**src/rtl/count_monitor_if.sv**
```systemverilog
// Bundle between a count source and the count_monitor block.
// master drives the sample stream, slave is the monitor.
interface count_monitor_if #(
    parameter int WIDTH = 4
);
    logic             en;
    logic [WIDTH-1:0] count;
    logic             clr_stat;
    logic [1:0]       state;
    logic             locked;
    logic             err;
    logic [7:0]       err_cnt;
    logic [7:0]       wrap_cnt;

    modport master (
        output en, count, clr_stat,
        input  state, locked, err, err_cnt, wrap_cnt
    );

    modport slave (
        input  en, count, clr_stat,
        output state, locked, err, err_cnt, wrap_cnt
    );
endinterface

```
**src/rtl/count_monitor.sv**
```systemverilog
// Watches an up-counter stream, locks after LOCK_N consecutive +1 steps,
// and flags and counts sequence breaks and rollovers while locked.
//
// state   | meaning
// IDLE    | no reference sample yet
// ACQUIRE | counting consecutive good steps toward lock
// LOCKED  | stream tracked; breaks raise err
// FAULT   | break seen while locked; waiting for a good step
module count_monitor #(
    parameter int WIDTH  = 4,
    parameter int LOCK_N = 3
) (
    input logic            clk,
    input logic            rst,
    count_monitor_if.slave mon
);
    typedef enum logic [1:0] {
        IDLE    = 2'd0,
        ACQUIRE = 2'd1,
        LOCKED  = 2'd2,
        FAULT   = 2'd3
    } state_t;

    state_t           state_q, state_nxt;
    logic [WIDTH-1:0] prev_q, prev_nxt;
    logic [3:0]       match_q, match_nxt;
    logic             err_q, err_nxt;
    logic             locked_q;
    logic [7:0]       err_cnt_q, err_cnt_nxt;
    logic [7:0]       wrap_cnt_q, wrap_cnt_nxt;

    logic [WIDTH-1:0] prev_inc;
    logic [4:0]       match_inc;
    logic             good;
    logic             rollover;

    assign prev_inc  = prev_q + WIDTH'(1);
    assign good      = (mon.count == prev_inc);
    assign rollover  = good && (mon.count == '0);
    assign match_inc = {1'b0, match_q} + 5'd1;

    always_comb begin
        state_nxt    = state_q;
        prev_nxt     = prev_q;
        match_nxt    = match_q;
        err_nxt      = 1'b0;
        err_cnt_nxt  = err_cnt_q;
        wrap_cnt_nxt = wrap_cnt_q;
        if (mon.en) begin
            prev_nxt = mon.count;
            unique case (state_q)
                IDLE: begin
                    match_nxt = 4'd0;
                    state_nxt = ACQUIRE;
                end
                ACQUIRE: begin
                    if (good) begin
                        match_nxt = match_inc[3:0];
                        if (match_inc == 5'(LOCK_N)) state_nxt = LOCKED;
                    end else begin
                        match_nxt = 4'd0;
                    end
                end
                LOCKED: begin
                    if (good) begin
                        if (rollover) wrap_cnt_nxt = wrap_cnt_q + 8'd1;
                    end else begin
                        err_nxt     = 1'b1;
                        err_cnt_nxt = (err_cnt_q == 8'hFF) ? err_cnt_q : err_cnt_q + 8'd1;
                        state_nxt   = FAULT;
                    end
                end
                FAULT: begin
                    if (good) begin
                        match_nxt = 4'd1;
                        state_nxt = (LOCK_N == 1) ? LOCKED : ACQUIRE;
                    end
                end
                default: state_nxt = IDLE;
            endcase
        end
        // clear overrides any increment computed above, but not err or the FSM
        if (mon.clr_stat) begin
            err_cnt_nxt  = 8'd0;
            wrap_cnt_nxt = 8'd0;
        end
    end

    always_ff @(posedge clk or negedge rst) begin
        if (!rst) begin
            state_q    <= IDLE;
            prev_q     <= '0;
            match_q    <= 4'd0;
            err_q      <= 1'b0;
            locked_q   <= 1'b0;
            err_cnt_q  <= 8'd0;
            wrap_cnt_q <= 8'd0;
        end else begin
            state_q    <= state_nxt;
            prev_q     <= prev_nxt;
            match_q    <= match_nxt;
            err_q      <= err_nxt;
            locked_q   <= (state_nxt == LOCKED);
            err_cnt_q  <= err_cnt_nxt;
            wrap_cnt_q <= wrap_cnt_nxt;
        end
    end

    assign mon.state    = state_q;
    assign mon.locked   = locked_q;
    assign mon.err      = err_q;
    assign mon.err_cnt  = err_cnt_q;
    assign mon.wrap_cnt = wrap_cnt_q;
endmodule

```
**src/flat_wrapper.sv**
```systemverilog
// flat-port wrapper written by rule: the top's interface ports become plain ports
module count_monitor_flat 
#(
    parameter int WIDTH  = 4,
    parameter int LOCK_N = 3
)
  (clk, rst, mon_en, mon_count, mon_clr_stat, mon_state, mon_locked, mon_err, mon_err_cnt, mon_wrap_cnt);
  count_monitor_if #(.WIDTH(WIDTH)) mon_i ();
  input logic clk;
  input logic rst;
  input wire logic [$bits(mon_i.en)-1:0] mon_en;
  input wire logic [$bits(mon_i.count)-1:0] mon_count;
  input wire logic [$bits(mon_i.clr_stat)-1:0] mon_clr_stat;
  output wire logic [$bits(mon_i.state)-1:0] mon_state;
  output wire logic [$bits(mon_i.locked)-1:0] mon_locked;
  output wire logic [$bits(mon_i.err)-1:0] mon_err;
  output wire logic [$bits(mon_i.err_cnt)-1:0] mon_err_cnt;
  output wire logic [$bits(mon_i.wrap_cnt)-1:0] mon_wrap_cnt;
  assign mon_i.en = mon_en;
  assign mon_i.count = mon_count;
  assign mon_i.clr_stat = mon_clr_stat;
  assign mon_state = mon_i.state;
  assign mon_locked = mon_i.locked;
  assign mon_err = mon_i.err;
  assign mon_err_cnt = mon_i.err_cnt;
  assign mon_wrap_cnt = mon_i.wrap_cnt;
  count_monitor #(.WIDTH(WIDTH), .LOCK_N(LOCK_N)) u_core (.clk(clk), .rst(rst), .mon(mon_i));
endmodule
```
**config.mk**
```make
export PLATFORM = ihp-sg13g2
export DESIGN_NAME = count_monitor_flat
export DESIGN_NICKNAME = d
export VERILOG_FILES = /design/src/rtl/count_monitor_if.sv /design/src/rtl/count_monitor.sv /design/src/flat_wrapper.sv
export SDC_FILE = /design/constraint.sdc
export NUM_CORES = 1
export LEC_CHECK = 0
export ABC_AREA = 1
export ABC_CLOCK_PERIOD_IN_PS = 2600
export BUFFER_PORTS_ARGS = -buffer_cell sg13g2_buf_1
export CORE_UTILIZATION = 35
export DETAILED_ROUTE_END_ITERATION = 10
export SYNTH_ARGS = -nofsm -noshare
export SYNTH_HDL_FRONTEND = slang
export SYNTH_SLANG_ARGS = --single-unit
```
**constraint.sdc**
```tcl
create_clock -name clk -period 2.6 [get_ports clk]
set_input_delay 0.13 -clock clk [delete_from_list [all_inputs] [get_ports clk]]
set_output_delay 0.13 -clock clk [all_outputs]
set_load 0.02 [all_outputs]
```
==> results of run 1 <==
-- state kept, by name, indices dropped and copies added, names as in the netlist --
register and flops:
u_core.prev_q 4, u_core.match_q 4, u_core.mon.err 1, u_core.mon.err_cnt 8, u_core.mon.locked 1, u_core.mon.state 2, u_core.mon.wrap_cnt 8
-- cells in the mapped netlist --
cell      count
inv_2         2
nand3_1      10
buf_8         1
nand2_1      35
nor3_1       11
buf_1         1
xnor2_1       9
dfrbpq_1     28
xor2_1        1
nor2_2        4
nand2_2       5
a21oi_1      12
mux2_1        1
nor3_2        2
nor4_1        1
inv_1        16
nor2b_1       8
nor2_1       20
a21o_1        1
o21ai_1       9
nand2b_1      2
nand2b_2      1
nand4_1       1
-- cell families (layout without fill, tap and decap cells) --
kind of cell	count (synthesis)	count (layout)	synth area share, %
compound gates	22	22	7.48
xor+xnor	10	10	5.34
buf+inv	20	55	4.87
flops	28	28	50.5
mux	1	1	0.668
simple gates	100	100	31.2
-- stage by stage --
stage                     instances  utilization (%)  cell area (sq um)  worst slack [ps]  power [mW]
after floorplan                 181                -               2720              1450       0.690
after CTS                       216             41.0               2990              1300       0.878
after global placement          211             40.0               2920              1310       0.719
after detailed placement        211             40.0               2920              1310       0.720
after global routing            216             41.0               2990              1150       0.906
final                           216             41.0               2990              1300       0.871
-- area by class of cell --
cell class	instances	share of cell area, %
inverters	18	3.40
multi-input cells	133	40.6
flip-flops and latches	28	45.8
repair buffers	32	7.76
clock buffers	5	2.43
-- critical path, stage by stage, from the launching register on --
cell	delay, ps
dfrbpq_1	250
nand3_1	140
nand2_1	100
xnor2_1	110
nor2_2	150
nand2_2	140
nor2b_1	150
o21ai_1	90
nor2b_1	50
-- worst max path at each step --
stage                           from                      to  slack (ps)  cells after the start
2_1_floorplan  u_core.mon.err_cnt[0]   u_core.mon.err_cnt[3]        1450                      9
3_3_place_gp                  mon_en  u_core.mon.wrap_cnt[1]        1310                      9
3_5_place_dp                  mon_en  u_core.mon.wrap_cnt[6]        1310                      9
4_1_cts             u_core.prev_q[1]  u_core.mon.wrap_cnt[6]        1300                      8
5_1_grt             u_core.prev_q[1]  u_core.mon.wrap_cnt[6]        1150                      8
6_report            u_core.prev_q[1]  u_core.mon.wrap_cnt[6]        1300                      8
-- power groups by stage --
stage	sequential [mW]	combinational (mW)	clock [mW]
2_1_floorplan	0.633	0.0567	0
3_3_place_gp	0.630	0.0888	0
3_5_place_dp	0.631	0.0888	0
4_1_cts	0.622	0.0904	0.166
5_1_grt	0.623	0.102	0.181
6_report	0.622	0.0884	0.160
-- cell usage in the layout (no fill, tap or decap), types with 2 or more instances in the layout --
cell type / n
inv_1: 16
nand2b_1: 2
buf_4: 5
dfrbpq_1: 28
nand2_2: 5
buf_1: 32
nor3_1: 11
a21oi_1: 12
xnor2_1: 9
nand2_1: 35
nor3_2: 2
nor2_1: 20
nor2b_1: 8
inv_2: 2
nor2_2: 4
o21ai_1: 9
nand3_1: 10
-- per-layer routing --
layer | up-vias | wire (um) | part of all wire [%] | GRT usage, %
Metal1 | 675 | - | - | -
Metal2 | 521 | 2400 | 53 | 10.9
Metal3 | 8 | 2040 | 45 | 6.96
Metal4 | 0 | 78 | 1.7 | 0.122
Metal5 | - | 0 | 0 | 0
==> flow_summary.json, run 1 <==
{
  "dieArea_sq_um": 15200,
  "holdWs_ps": 140,
  "syn_area_sq_um": 2720,
  "multi_input_area_sq_um": 1210,
  "fin_crit_sh_pct": 50.0,
  "dr_total_vias": 1204,
  "hp-class": "in -> reg",
  "yosysUniqueCellTypes": 23,
  "grt_pass1_wl_um": 7470,
  "clockBufferDepth": 2,
  "period_needed_ps": 1300,
  "groute.usage.overall_pct": 4.37,
  "cts_buffers": 5,
  "grt_overflow": 0,
  "crit_required_ps": 2680,
  "intPower_uw": 709,
  "place_hpwl_um": 3560,
  "r2r_slack_ps": 1300,
  "first_pass_iters": 4,
  "clockRootBuffer": "buf_4",
  "syn_to_final_growth_pct": 10.1,
  "antenna_found_initial": 0,
  "rsz0062_at_grt": "no",
  "drt_iter0_drc": 65,
  "grt_pass1_vias": 1228,
  "tightest_slew_ps": 227,
  "regArea_sq_um": 1370,
  "clkTransAtPathRegs_ps": 50,
  "nWellTaps": 0,
  "worst_hold_path.endpoint": "u_core.prev_q[0]",
  "clk_latency_ps": 190,
  "hold_violations": 0,
  "wl_um": 4520,
  "wl_per_cell_um": 20.9,
  "grt_max_degree": 9,
  "die_height_um": 123,
  "holdCritStartpoint": "mon_count[0]",
  "relSlewSlack_pct": 90.9,
  "rows": 22,
  "maxCapViolations": 0,
  "setup_viol": 0,
  "p_sw_uw": 161,
  "p_leak_nw": 274,
  "drv_slew": 0,
  "hold_depth": 3,
  "post-cts-setup-buffers": 0,
  "end_kind": "flop",
  "ys_seq_area_share_pct": 50.5,
  "ant_nets": 0,
  "drv_fanout": 0,
  "seq_power_share_pct": 71.4,
  "cp.arrival_ps": 1380,
  "cts_num_sinks": 28,
  "clkPwrFrac_pct": 18.4,
  "ir_drop_v": 0.00175,
  "core_sq_um": 7300,
  "crit_fanout": 7,
  "tritoncts": "done",
  "finalClockSkew_ps": 2.47,
  "drive_gt1_share_pct": 8.80,
  "num-nets-final": 226,
  "htreeDepth": 2,
  "synth_fp_nets": 189,
  "avgViaCountPerCell": 5.57,
  "fin_setup_tns_ps": 0,
  "r2r_cells": 8,
  "fillerInstances": 481,
  "comb_power_share_pct": 10.2,
  "port_buffers": 27,
  "place.gp.congestion": 0.481,
  "synth_area_leader_cell": "dfrbpq_1",
  "synthDominantCellAreaShare_pct": 50.5,
  "synth_area_leaders": "dfrbpq_1, nand2_1, nor2_1, xnor2_1, a21oi_1",
  "initial_core_util_pct": 37.2,
  "reg2reg_to": "u_core.mon.wrap_cnt[6]",
  "outcome": "completed",
  "cp-start-kind": "flop",
  "die_w_um": 123,
  "r2r-start": "u_core.prev_q[1]",
  "synthesis.area_per_instance_sq_um": 15.0,
  "post_cts_resize_count": 0,
  "ios": 28,
  "post-route-drc-count": 0,
  "switching_share_pct": 18.5,
  "syn_inst": 181,
  "power.density_nw_per_um2": 291,
  "hold_buffers": 0,
  "antenna_cells": 0,
  "synth-seq-cells": 28,
  "crit_type": "reg -> reg",
  "max_freq_mhz": 769,
  "ys_warn_count": 1
}
Power figures use the tool's default switching activity.
==> run 2, diff against run 1 <==
- ABC_CLOCK_PERIOD_IN_PS: 2600 -> 1150
- clock period: 2.6 -> 1.15 ns (I/O delays scaled with it)
==> run 2 against run 1 <==
Effect of this change:
- the run now ends with setup timing unresolved
- critical path depth up 2
- global-route usage up 0.47 points
- count of clock-buffer cells in the layout unchanged
- core utilization up 4.7 points
- flip-flop and latch count unchanged
- wire length up 16%
- register-to-register slack worse by 1300 ps
- worst setup slack worse by 1300 ps
- highest routed layer unchanged
==> flow_summary.json, run 2 (synthesis gave the netlist of run 1 again) <==
{
  "p_sw_uw": 389,
  "place_hpwl_um": 3920,
  "fillerInstances": 479,
  "cp.arrival_ps": 1250,
  "drive_gt1_share_pct": 17.2,
  "maxCapViolations": 0,
  "regArea_sq_um": 1380,
  "power.density_nw_per_um2": 608,
  "crit_fanout": 5,
  "antenna_found_initial": 0,
  "antenna_cells": 0,
  "groute.usage.overall_pct": 4.85,
  "cts_num_sinks": 28,
  "crit_type": "reg -> reg",
  "clkTransAtPathRegs_ps": 50,
  "hp-class": "in -> reg",
  "rsz0062_at_grt": "yes",
  "power_mw": 2.03,
  "die_w_um": 123,
  "relSlewSlack_pct": 90.3,
  "post-place-ws_ps": -141,
  "setup_slack_ps": -34.2,
  "layoutNonFillerInstCount": 250,
  "drv_fanout": 0,
  "wl_per_cell_um": 20.9,
  "post-route-drc-count": 0,
  "ir_drop_v": 0.00663,
  "final_cell_mix": "buf_1, nand2_1, dfrbpq_1, inv_1, nor2_1",
  "clockRootBuffer": "buf_4",
  "cts_buffers": 5,
  "grt_overflow": 0,
  "drv_slew": 0,
  "hold_buffers": 0,
  "place.gp.congestion": 0.471,
  "grt_max_degree": 9,
  "first_pass_iters": 4,
  "metal2_length_um": 3020,
  "hold_violations": 0,
  "end_kind": "flop",
  "multi_input_area_sq_um": 1280,
  "outcome": "complete, but fails checks",
  "period_needed_ps": 1180,
  "finalClockSkew_ps": 1.92,
  "fin_crit_sh_pct": 103,
  "dp_cells": 236,
  "grt_pass1_vias": 1396,
  "num-nets-final": 260,
  "core_sq_um": 7300,
  "rows": 22,
  "clockBufferDepth": 2,
  "max_freq_mhz": 844,
  "avgViaCountPerCell": 5.38,
  "clkPwrFrac_pct": 17.8,
  "ant_nets": 0,
  "intPower_mw": 1.64,
  "dieArea_sq_um": 15200,
  "comb_power_share_pct": 13.1,
  "crit_required_ps": 1220,
  "port_buffers": 27,
  "p_leak_nw": 254,
  "die_height_um": 123,
  "cp-start-kind": "flop",
  "drt_iter0_drc": 36,
  "wl_metal3_um": 2200,
  "grt_pass1_wl_um": 8440,
  "final_common_cell": "buf_1",
  "setup_viol": 15,
  "htreeDepth": 2,
  "failed_checks": "setup timing",
  "tritoncts": "done",
  "clk_latency_ps": 190,
  "dr_total_vias": 1344,
  "switching_share_pct": 19.2,
  "seq_power_share_pct": 69.1,
  "initial_core_util_pct": 37.2,
  "wl_metal4_um": 15,
  "syn_to_final_growth_pct": 22.8,
  "wl_um": 5230,
  "ios": 28,
  "nWellTaps": 0,
  "tightest_slew_ps": 244
}
==> run 2: changes by cell type in the layout (fill, tap and decap cells not counted), moves of 6 or more <==
| cell | before | now |
|---|---|---|
| nand2_1 | 35 | 28 |
| nor2_1 | 20 | 14 |
| nor2_2 | 4 | 10 |
| buf_1 | 32 | 63 |
| nand2_2 | 5 | 12 |
==> run 2: final timing paths <==
| path | cells after the start | slack [ps] | startpoint | endpoint |
|---|---|---|---|---|
| worst min register to register | 2 | 300 | u_core.mon.err_cnt[6] | u_core.mon.err_cnt[6] |
| worst max register to register | 10 | -30 | u_core.prev_q[1] | u_core.mon.wrap_cnt[3] |
| min in group asynchronous | 1 | 190 | rst | u_core.prev_q[0] |
| worst max-delay path | 10 | -30 | u_core.prev_q[1] | u_core.mon.wrap_cnt[3] |
| worst min-delay path | 3 | 100 | mon_count[3] | u_core.prev_q[3] |
| max in group asynchronous | 2 | 650 | rst | u_core.mon.wrap_cnt[5] |
==> run 2: metal layers <==
| layer | global-route usage [%] | share of wire (%) | up-vias |
|---|---|---|---|
| Metal1 | - | - | 749 |
| Metal2 | 12.7 | 58 | 588 |
| Metal3 | 7.39 | 42 | 7 |
| Metal5 | 0 | 0 | - |
| Metal4 | 0 | 0.29 | 0 |
==> run 2: cell type report <==
class | instances | area share (%)
Multi-Input combinational cell | 133 | 38.4
Clock buffer | 5 | 2.17
Timing Repair Buffer | 66 | 15.1
Sequential cell | 28 | 41.2
Inverter | 18 | 3.15
==> run 2: power by group through the flow <==
stage               Combinational (mW)  Sequential [mW]  Clock [mW]
floorplan                        0.128             1.43           0
global placement                 0.239             1.41           0
detailed placement               0.242             1.42           0
CTS                              0.255             1.40       0.370
global route                     0.299             1.40       0.404
finish                           0.266             1.40       0.361
==> run 2: worst max-delay path: stages (launching register included) <==
cell      delay [ps]
dfrbpq_2         220
nand2_2           60
nand2_1           50
nand2_1           80
xnor2_1          130
nor2_2           130
nand2_2           90
buf_2            110
nor3_2            80
nor2_1            50
nor3_1            70
==> run 2: per-stage QoR <==
stage | TNS [ps] | instance area (sq um) | utilization, % | hold WS, ps
floorplan | 0 | 2720 | - | 153
global placement | -669 | 3120 | 42.7 | 277
detailed placement | -1540 | 3120 | 42.7 | 288
CTS | -360 | 3260 | 44.7 | 98.7
global route | -2420 | 3340 | 45.7 | 106
finish | -261 | 3340 | 45.7 | 105
==> run 2: repair_timing <==
action | in CTS | in global routing
cloned | 0 | 0
hold endpoints to repair | 0 | 0
pin swaps | 7 | 9
setup endpoints to repair | 22 | 23
setup buffers | 5 | 4
gates resized for setup | 10 | 12
==> run 3, diff against run 2 <==
- CORE_UTILIZATION: 35 -> 25
==> run 3 against run 2 <==
Effect of this change:
- the run still ends with setup timing unresolved
- sequential share of layout area decreased by 0.79 points
- power increased by 1.2%
- fmax decreased by 3.9%
- hold slack got worse by 54 ps
- clock skew increased by 8.1 ps
- non-clock buffer count increased by 3
- combinational power increased by 3%
- die area increased by 28%
- critical path type unchanged
==> flow_summary.json, run 3 (synthesis gave the netlist of run 1 again) <==
{
  "grt_pass1_wl_um": 8540,
  "drive_gt1_share_pct": 19.8,
  "setup_slack_ps": -82.7,
  "antenna_found_initial": 0,
  "drt_iter0_drc": 71,
  "outcome": "complete, but fails checks",
  "dr_total_vias": 1374,
  "die_height_um": 139,
  "comb_power_share_pct": 13.4,
  "cp.arrival_ps": 1320,
  "wl_per_cell_um": 21.2,
  "clockRootBuffer": "buf_4",
  "cts_num_sinks": 28,
  "post-place-ws_ps": -112,
  "hp-class": "in -> reg",
  "htreeDepth": 2,
  "place_hpwl_um": 4030,
  "rsz0062_at_grt": "yes",
  "finalClockSkew_ps": 10.0,
  "p_leak_nw": 455,
  "seq_power_share_pct": 68.3,
  "critPathBufInv": 3,
  "nWellTaps": 0,
  "dieArea_sq_um": 19400,
  "critPathMaxStageDelay_ps": 230,
  "ios": 28,
  "final_common_cell": "buf_1",
  "p_sw_uw": 410,
  "clkPwrFrac_pct": 18.4,
  "worstPathCellList": "nand3_1 -> nand2_2 -> buf_1 -> buf_2 -> xnor2_1 -> nand3_1 -> buf_1 -> nor2_2 -> nand3_1 -> nand2_2",
  "end_kind": "flop",
  "cpMaxStageDelayCell": "dfrbpq_2",
  "fin_crit_sh_pct": 107,
  "tightest_slew_ps": 245,
  "port_buffers": 27,
  "clockBufferDepth": 2,
  "groute.usage.overall_pct": 3.89,
  "die_w_um": 139,
  "grt_pass1_vias": 1417,
  "grt_overflow": 0,
  "first_pass_iters": 4,
  "antenna_cells": 0,
  "crit_required_ps": 1240,
  "wl_um": 5360,
  "clk_latency_ps": 200,
  "hold_violations": 0,
  "drv_slew": 0,
  "num-nets-final": 263,
  "failed_checks": "setup timing",
  "drv_fanout": 0,
  "setup_viol": 15,
  "cts_buffers": 5,
  "period_needed_ps": 1230,
  "ir_drop_v": 0.00562,
  "grt_max_degree": 9,
  "avgViaCountPerCell": 5.43,
  "final_cell_mix": "buf_1, nand2_1, dfrbpq_1, nor2_1, inv_1",
  "cp_top_family": "simple AND/OR/NAND/NOR gates",
  "core_sq_um": 10600,
  "switching_share_pct": 20.0,
  "initial_core_util_pct": 25.7,
  "post-route-drc-count": 0,
  "power.density_nw_per_um2": 603,
  "clkTransAtPathRegs_ps": 60,
  "cp-start-kind": "flop",
  "rows": 27,
  "cp_common_cell": "nand3_1",
  "ant_nets": 0,
  "crit_fanout": 5,
  "hold_buffers": 0,
  "syn_to_final_growth_pct": 25.2,
  "place.gp.congestion": 0.465,
  "relSlewSlack_pct": 90.2,
  "intPower_mw": 1.64,
  "power_mw": 2.05,
  "crit_type": "reg -> reg",
  "tritoncts": "done",
  "max_freq_mhz": 811,
  "maxCapViolations": 0
}
-- run 3: cell types whose count changed in the layout (fill, tap and decap cells not counted), sizes merged --
cell and change:
buf +3
-- run 3: layout make-up --
type                            instances  area, sq um
Fill cell                             733         7180
Sequential cell                        28         1380
Multi-Input combinational cell        133         1320
Timing Repair Buffer                   69          523
Inverter                               18          116
Clock buffer                            5         72.6
-- run 3: power by group through the flow --
stage	Combinational [mW]	Clock (mW)	Sequential, mW
final	0.275	0.377	1.40
after global routing	0.308	0.426	1.40
after CTS	0.264	0.388	1.40
after detailed placement	0.245	0	1.42
after global placement	0.243	0	1.42
after floorplan	0.128	0	1.43
-- run 3: path summary, 6_finish.rpt --
check / from / slack, ps / end / cells past startpoint
worst min register to register: u_core.mon.wrap_cnt[1] / 320 / u_core.mon.wrap_cnt[1] / 2
worst max register to register: u_core.prev_q[1] / -80 / u_core.match_q[2] / 10
min in group asynchronous: rst / 170 / u_core.mon.wrap_cnt[7] / 1
worst max-delay path: u_core.prev_q[1] / -80 / u_core.match_q[2] / 10
max in group asynchronous: rst / 670 / u_core.match_q[0] / 2
worst min-delay path: mon_count[0] / 50 / u_core.prev_q[0] / 3
-- run 3: worst reg2reg max path, delay by kind of cell (launching register included) --
kind                   cells  stage delay (ps)
buffers and inverters      3              250
XOR/XNOR                   1               80
flip-flops                 1              230
AND/OR/NAND/NOR            6              570
-- run 3: layer usage --
| layer | wire length [um] | global-route usage, % | up-vias | part of all wire, % |
|---|---|---|---|---|
| Metal4 | 56 | 0 | 0 | 1.0 |
| Metal1 | - | - | 755 | - |
| Metal2 | 3130 | 10.4 | 605 | 58 |
| Metal3 | 2170 | 5.75 | 14 | 41 |
| Metal5 | 0 | 0 | - | 0 |
-- run 3: timing repair --
action / CTS / global route
setup endpoints to repair: 22 / 23
pin swaps: 17 / 13
setup buffers: 11 / 7
gates resized for setup: 18 / 13
-- run 3: through the flow --
step                      cells  utilization, %  setup TNS [ps]  hold slack, ps  instance area (sq um)
after floorplan             181               -               0             153                   2720
after global placement      233            29.3            -597             267                   3100
after detailed placement    233            29.3           -1250             269                   3100
after CTS                   247            31.1            -304            47.5                   3290
after global routing        253            32.2           -3020            56.5                   3400
final                       253            32.2            -514            50.5                   3400
